$ cat src/rtl/vga_pkg.sv
// Shared raster-timing definitions for the display cores: standard timing
// sets, sync polarity constants and the sync level helper.
package vga_pkg;

  // Sync polarity: level driven while the pulse is active
  localparam logic SYNC_NEG = 1'b0;
  localparam logic SYNC_POS = 1'b1;

  // One complete raster timing set, pixel counts in pixels/lines
  typedef struct packed {
    logic [15:0] h_active;
    logic [15:0] h_fp;
    logic [15:0] h_sync;
    logic [15:0] h_bp;
    logic [15:0] v_active;
    logic [15:0] v_fp;
    logic [15:0] v_sync;
    logic [15:0] v_bp;
    logic        h_pol;
    logic        v_pol;
    logic [31:0] pix_khz;
  } vga_timing_t;

  // 640x480 @ 60 Hz, 25 MHz pixel clock
  localparam vga_timing_t VGA_640x480_60 = '{
    h_active: 16'd640, h_fp: 16'd16, h_sync: 16'd96,  h_bp: 16'd48,
    v_active: 16'd480, v_fp: 16'd10, v_sync: 16'd2,   v_bp: 16'd33,
    h_pol: SYNC_NEG, v_pol: SYNC_NEG, pix_khz: 32'd25000
  };

  // 800x600 @ 60 Hz, 40 MHz pixel clock
  localparam vga_timing_t SVGA_800x600_60 = '{
    h_active: 16'd800, h_fp: 16'd40, h_sync: 16'd128, h_bp: 16'd88,
    v_active: 16'd600, v_fp: 16'd1,  v_sync: 16'd4,   v_bp: 16'd23,
    h_pol: SYNC_POS, v_pol: SYNC_POS, pix_khz: 32'd40000
  };

  // Pad level for a sync signal: the polarity when active, its inverse otherwise
  function automatic logic sync_level(input logic active, input logic pol);
    return active ? pol : ~pol;
  endfunction

endpackage

$ cat src/rtl/vga_timing_gen_pix_clk_en.sv
// Pixel clock-enable divider: one tick every CLK_DIV system clocks,
// restarted from phase 0 whenever clr is held.
module pix_clk_en #(
  parameter int CLK_DIV = 1
) (
  input  logic clk,
  input  logic reset,
  input  logic clr,
  output logic tick
);

  localparam int DW = (CLK_DIV > 1) ? $clog2(CLK_DIV) : 1;
  localparam logic [DW-1:0] DIV_LAST = DW'(CLK_DIV - 1);

  logic [DW-1:0] div_q;
  logic [DW-1:0] div_d;

  // A clear in the same cycle suppresses the tick so no update can slip out
  assign tick = ~clr && (div_q == DIV_LAST);

  // Next divider phase: clear, wrap at the last phase, or count up
  always_comb begin
    div_d = div_q;
    if (clr) begin
      div_d = {DW{1'b0}};
    end else if (div_q == DIV_LAST) begin
      div_d = {DW{1'b0}};
    end else begin
      div_d = div_q + DW'(1);
    end
  end

  // Divider phase register
  always_ff @(posedge clk or posedge reset) begin
    if (reset) begin
      div_q <= {DW{1'b0}};
    end else begin
      div_q <= div_d;
    end
  end

endmodule

$ cat src/rtl/vga_timing_gen.sv
// Parametrised raster timing generator: position counters, sync/enable
// decode and frame counting, all outputs registered one tick behind the
// internal position.
module vga_timing_gen
  import vga_pkg::*;
#(
  parameter int H_ACTIVE = 640,
  parameter int H_FP     = 16,
  parameter int H_SYNC   = 96,
  parameter int H_BP     = 48,
  parameter int V_ACTIVE = 480,
  parameter int V_FP     = 10,
  parameter int V_SYNC   = 2,
  parameter int V_BP     = 33,
  parameter int H_POL    = 0,
  parameter int V_POL    = 0,
  parameter int CLK_DIV  = 1,
  parameter int CW       = 12,
  parameter int FW       = 8
) (
  input  logic          clk,
  input  logic          reset,
  input  logic          enable,
  output logic          pix_stb,
  output logic          hsync,
  output logic          vsync,
  output logic          de,
  output logic [CW-1:0] x,
  output logic [CW-1:0] y,
  output logic          line_start,
  output logic          frame_start,
  output logic [FW-1:0] frame_cnt
);

  localparam int H_TOTAL = H_ACTIVE + H_FP + H_SYNC + H_BP;
  localparam int V_TOTAL = V_ACTIVE + V_FP + V_SYNC + V_BP;

  // Reject timing that cannot be represented before anything is built
  if (CLK_DIV < 1 || H_ACTIVE < 1 || H_FP < 1 || H_SYNC < 1 || H_BP < 1 ||
      V_ACTIVE < 1 || V_FP < 1 || V_SYNC < 1 || V_BP < 1 ||
      H_TOTAL > (2 ** CW) || V_TOTAL > (2 ** CW)) begin : g_param_err
    $error("vga_timing_gen: illegal timing parameters");
  end

  localparam logic [CW-1:0] H_ACT_C  = CW'(H_ACTIVE);
  localparam logic [CW-1:0] HS_BEG_C = CW'(H_ACTIVE + H_FP);
  localparam logic [CW-1:0] HS_END_C = CW'(H_ACTIVE + H_FP + H_SYNC);
  localparam logic [CW-1:0] H_LAST_C = CW'(H_TOTAL - 1);
  localparam logic [CW-1:0] V_ACT_C  = CW'(V_ACTIVE);
  localparam logic [CW-1:0] VS_BEG_C = CW'(V_ACTIVE + V_FP);
  localparam logic [CW-1:0] VS_END_C = CW'(V_ACTIVE + V_FP + V_SYNC);
  localparam logic [CW-1:0] V_LAST_C = CW'(V_TOTAL - 1);
  localparam logic          H_POL_C  = (H_POL != 0) ? 1'b1 : 1'b0;
  localparam logic          V_POL_C  = (V_POL != 0) ? 1'b1 : 1'b0;
  localparam logic [CW-1:0] ZERO_C   = {CW{1'b0}};

  logic tick_s;
  logic h_act_s, v_act_s, hs_win_s, vs_win_s;

  // Internal position and frame count
  logic [CW-1:0] h_q, h_d, v_q, v_d;
  logic [FW-1:0] frames_q, frames_d;

  // Registered outputs
  logic          pix_stb_q, pix_stb_d;
  logic          hsync_q, hsync_d;
  logic          vsync_q, vsync_d;
  logic          de_q, de_d;
  logic [CW-1:0] x_q, x_d, y_q, y_d;
  logic          line_start_q, line_start_d;
  logic          frame_start_q, frame_start_d;
  logic [FW-1:0] frame_cnt_q, frame_cnt_d;

  pix_clk_en #(
    .CLK_DIV (CLK_DIV)
  ) u_pix_clk_en (
    .clk   (clk),
    .reset (reset),
    .clr   (~enable),
    .tick  (tick_s)
  );

  // Region decode of the current position
  assign h_act_s  = (h_q < H_ACT_C);
  assign v_act_s  = (v_q < V_ACT_C);
  assign hs_win_s = (h_q >= HS_BEG_C) && (h_q < HS_END_C);
  assign vs_win_s = (v_q >= VS_BEG_C) && (v_q < VS_END_C);

  // Next state: soft restart when disabled, otherwise present and advance on a tick
  always_comb begin
    h_d           = h_q;
    v_d           = v_q;
    frames_d      = frames_q;
    pix_stb_d     = 1'b0;
    hsync_d       = hsync_q;
    vsync_d       = vsync_q;
    de_d          = de_q;
    x_d           = x_q;
    y_d           = y_q;
    line_start_d  = line_start_q;
    frame_start_d = frame_start_q;
    frame_cnt_d   = frame_cnt_q;
    if (!enable) begin
      // Restart: position and outputs idle, completed-frame count kept
      h_d           = ZERO_C;
      v_d           = ZERO_C;
      hsync_d       = ~H_POL_C;
      vsync_d       = ~V_POL_C;
      de_d          = 1'b0;
      x_d           = ZERO_C;
      y_d           = ZERO_C;
      line_start_d  = 1'b0;
      frame_start_d = 1'b0;
    end else if (tick_s) begin
      pix_stb_d     = 1'b1;
      hsync_d       = sync_level(hs_win_s, H_POL_C);
      vsync_d       = sync_level(vs_win_s, V_POL_C);
      de_d          = h_act_s && v_act_s;
      x_d           = h_q;
      y_d           = v_q;
      line_start_d  = (h_q == ZERO_C);
      frame_start_d = (h_q == ZERO_C) && (v_q == ZERO_C);
      // The count bumped at the last pixel surfaces with the next frame_start
      frame_cnt_d   = frames_q;
      if (h_q == H_LAST_C) begin
        h_d = ZERO_C;
        if (v_q == V_LAST_C) begin
          v_d      = ZERO_C;
          frames_d = frames_q + FW'(1);
        end else begin
          v_d = v_q + CW'(1);
        end
      end else begin
        h_d = h_q + CW'(1);
      end
    end else begin
      pix_stb_d = 1'b0;
    end
  end

  // Position, frame count and output registers
  always_ff @(posedge clk or posedge reset) begin
    if (reset) begin
      h_q           <= ZERO_C;
      v_q           <= ZERO_C;
      frames_q      <= {FW{1'b0}};
      pix_stb_q     <= 1'b0;
      hsync_q       <= ~H_POL_C;
      vsync_q       <= ~V_POL_C;
      de_q          <= 1'b0;
      x_q           <= ZERO_C;
      y_q           <= ZERO_C;
      line_start_q  <= 1'b0;
      frame_start_q <= 1'b0;
      frame_cnt_q   <= {FW{1'b0}};
    end else begin
      h_q           <= h_d;
      v_q           <= v_d;
      frames_q      <= frames_d;
      pix_stb_q     <= pix_stb_d;
      hsync_q       <= hsync_d;
      vsync_q       <= vsync_d;
      de_q          <= de_d;
      x_q           <= x_d;
      y_q           <= y_d;
      line_start_q  <= line_start_d;
      frame_start_q <= frame_start_d;
      frame_cnt_q   <= frame_cnt_d;
    end
  end

  assign pix_stb     = pix_stb_q;
  assign hsync       = hsync_q;
  assign vsync       = vsync_q;
  assign de          = de_q;
  assign x           = x_q;
  assign y           = y_q;
  assign line_start  = line_start_q;
  assign frame_start = frame_start_q;
  assign frame_cnt   = frame_cnt_q;

endmodule

$ cat config.mk
export PLATFORM = ihp-sg13g2
export DESIGN_NAME = vga_timing_gen
export DESIGN_NICKNAME = d
export VERILOG_FILES = /design/src/rtl/vga_pkg.sv /design/src/rtl/vga_timing_gen_pix_clk_en.sv /design/src/rtl/vga_timing_gen.sv
export SDC_FILE = /design/constraint.sdc
export NUM_CORES = 1
export LEC_CHECK = 0
export BUFFER_PORTS_ARGS = -buffer_cell sg13g2_buf_2
export CAP_MARGIN = 20
export CORE_MARGIN = 22
export CORE_UTILIZATION = 40
export CTS_CLUSTER_DIAMETER = 30
export DETAILED_ROUTE_END_ITERATION = 10
export PLACE_DENSITY = 0.64
export SLEW_MARGIN = 15
export SYNTH_ARGS = -nofsm -noshare
export SYNTH_HDL_FRONTEND = slang
export SYNTH_SLANG_ARGS = --single-unit
$ cat constraint.sdc
create_clock -name clk -period 1.7 [get_ports clk]
set_input_delay 0.17 -clock clk [delete_from_list [all_inputs] [get_ports clk]]
set_output_delay 0.17 -clock clk [all_outputs]
set_load 0.02 [all_outputs]
==> impl_metrics.json <==
{
  "status": "finished with violations",
  "violations": "fanout limit",
  "r2r-end": "v_q[10]$_DFFE_PP0P_",
  "peakVddDrop_v": 0.00897,
  "regToRegSetupSlack_ps": 270,
  "clk_latency_ps": 330,
  "hold_viol_final": 0,
  "tightest_slew_ps": 347,
  "die_y_um": 159,
  "route.metal4.wl_um": 199,
  "cts.hold.buffers_added": 0,
  "crit_start": "h_q[5]$_DFF_PP0_",
  "p_clk_share_pct": 33.4,
  "ant_nets": 0,
  "metal2_length_um": 4740,
  "hold_end": "y[3]$_DFF_PP0_",
  "syn-mean-instance-area_um2": 21.2,
  "relSlewSlack_pct": 86.2,
  "synth_cell_type_count": 27,
  "die_width_um": 159,
  "io_pins": 41,
  "critPathSlowestCell": "nand4_1",
  "dr_wl_metal3_um": 3800,
  "layout_commonest_cell": "dfrbpq_1",
  "cp.required_ps": 1920,
  "power_density_nw_per_um2": 566,
  "hold_class": "in2reg",
  "cts_made_buffers": 17,
  "dr.pass1.iters": 4,
  "grt.overflow.total": 0,
  "drv_fanout": 1,
  "grt_max_degree": 17,
  "vias": 1994,
  "antenna_cells": 0,
  "post-cts-setup-buffers": 0,
  "drcViolationCount": 0,
  "antenna_found_initial": 0,
  "cts_sinks": 70,
  "syn_nets": 252,
  "tns_ps": 0,
  "r2r-start": "h_q[5]$_DFF_PP0_",
  "fin_hold_ws_ps": 78.5,
  "nWellTaps": 0,
  "grt_pass1_wl_um": 14100,
  "root_buffer": "buf_4",
  "min_period_ps": 1430,
  "cpLargestDelayFamily": "simple AND/OR/NAND/NOR gates",
  "r2r.worst_path.cells": 6,
  "final_nets": 327,
  "synthesis.area_um2": 5270,
  "rsz0062_at_grt": "false",
  "setup_slack_ps": 268,
  "cts_tree": "built",
  "portBuffers": 40,
  "fp-row-count": 30,
  "wirelength_um": 8770,
  "place_congestion": 0.516,
  "die-area_um2": 25200,
  "post_dp_cell_area_um2": 5730,
  "path_clk_slew_ps": 30,
  "whs_path_depth": 2,
  "ys_warn_count": 1,
  "synthCells": 249,
  "cpPeakStageDelay_ps": 250,
  "arrival_ps": 1650,
  "worstSetupEndpointType": "register",
  "dp_hpwl_um": 6400,
  "wl_per_cell_um": 26.4,
  "fin_area_um2": 6180,
  "worstPathCellList": "nor3_2, nand4_1, buf_1, nor3_1, nand3_1, mux2_1",
  "seqPwrFrac_pct": 64.4,
  "coreArea_um2": 13000,
  "p_sw_uw": 500,
  "p_leak_uw": 0.463,
  "pre_cts_ws_ps": 291,
  "cts_buffer_depth": 2,
  "fin_crit_sh_pct": 84.3,
  "intPower_uw": 3000,
  "drv_slew": 0,
  "fin_worst_skew_ps": 2.99,
  "power_frac_comb_pct": 2.3,
  "syn_to_final_growth_pct": 17.2,
  "crit_type": "reg2reg",
  "layout_common_cells": "70 x dfrbpq_1, 42 x buf_2, 28 x nor2_1",
  "cts.htree.levels": 4,
  "start_kind": "register",
  "min_from": "enable",
  "synth.yosys.seq_area_share_pct": 65.1,
  "detail_route.iter0.violations": 150,
  "setup_viol": 0,
  "start_util_pct": 40.7,
  "power_uw": 3500,
  "critPathMaxFanout": 7,
  "drv_cap": 0,
  "via_per_inst": 6.01,
  "ys_seq_elements": 70,
  "n_fill_cell": 715,
  "worst-path-buf-inv": 1,
  "fmax_mhz": 698,
  "post_cts_resized": 0,
  "switching_share_pct": 14.3,
  "grt_pass1_vias": 2126,
  "grtUsageTotal_pct": 5.05,
  "drive_gt1_share_pct": 19.3
}
-- cells in the mapped netlist, drive strengths merged --
| master | instances | area, µm² |
|---|---|---|
| and4 | 7 | 103 |
| a22oi | 2 | 21.7 |
| nand3b | 1 | 12.7 |
| nor2b | 1 | 9.07 |
| nor3 | 8 | 79.8 |
| xnor2 | 17 | 247 |
| nand2 | 14 | 105 |
| nor4 | 8 | 98.0 |
| nand3 | 12 | 109 |
| mux2 | 10 | 181 |
| xor2 | 7 | 102 |
| o21ai | 5 | 45.4 |
| inv | 9 | 49.0 |
| or2 | 4 | 38.1 |
| nand4 | 8 | 87.1 |
| and2 | 26 | 236 |
| nor2 | 28 | 203 |
| dfrbpq | 70 | 3430 |
| buf | 9 | 87.1 |
| a21oi | 3 | 27.2 |
-- cells by family after synthesis --
family / share of synthesized area, %
compound gates: 1.79
xor+xnor: 6.61
buf+inv: 2.58
flops: 65.1
mux: 3.44
simple gates: 20.5
-- sequential cells by signal, summed over array words and instances, names as in the netlist --
name / flops
h_q: 12
v_q: 12
x: 12
y: 12
frame_cnt: 8
frames_q: 8
de: 1
frame_start: 1
hsync: 1
line_start: 1
pix_stb: 1
vsync: 1
-- stage by stage --
stage	instances	util [%]
after CTS	332	47.7
final	332	47.7
after floorplan	249	-
after detailed placement	305	44.2
after global placement	305	44.2
after global routing	332	47.7
-- final cells by class --
| type | instances | area [µm²] | share of cell area, % |
|---|---|---|---|
| repair buffers | 65 | 548 | 8.87 |
| clock buffers | 17 | 392 | 6.34 |
| flip-flops and latches | 70 | 3430 | 55.5 |
| clock inverters | 10 | 54.4 | 0.881 |
| multi-input cells | 161 | 1710 | 27.6 |
| inverters | 9 | 49.0 | 0.793 |
-- power by group through the flow --
stage / Sequential (µW) / Combinational (µW) / Clock, µW
after detailed placement: 2270 / 80.5 / 0
after global placement: 2270 / 80.1 / 0
after global routing: 2250 / 88.1 / 1270
final: 2250 / 79.0 / 1170
after CTS: 2250 / 81.0 / 1200
after floorplan: 2280 / 42.1 / 0
-- layer usage --
| metal | vias up | share of wire, % | GRT usage [%] |
|---|---|---|---|
| Metal2 | 888 | 54 | 12.8 |
| Metal4 | 2 | 2.3 | 0.0896 |
| Metal1 | 1068 | - | - |
| Metal5 | - | 0.23 | 0 |
| Metal3 | 36 | 43 | 7.85 |
-- worst max path at each step --
| stage | cells past startpoint | to | slack (ps) |
|---|---|---|---|
| 2_1_floorplan | 1 | de$_DFF_PP0_ | 100 |
| 3_3_place_gp | 5 | frames_q[7]$_DFFE_PP0P_ | 330 |
| 3_5_place_dp | 5 | frames_q[3]$_DFFE_PP0P_ | 290 |
| 4_1_cts | 5 | frames_q[3]$_DFFE_PP0P_ | 280 |
| 5_1_grt | 5 | frames_q[7]$_DFFE_PP0P_ | 150 |
| 6_report | 6 | v_q[10]$_DFFE_PP0P_ | 270 |
Power figures use the tool's default switching activity.
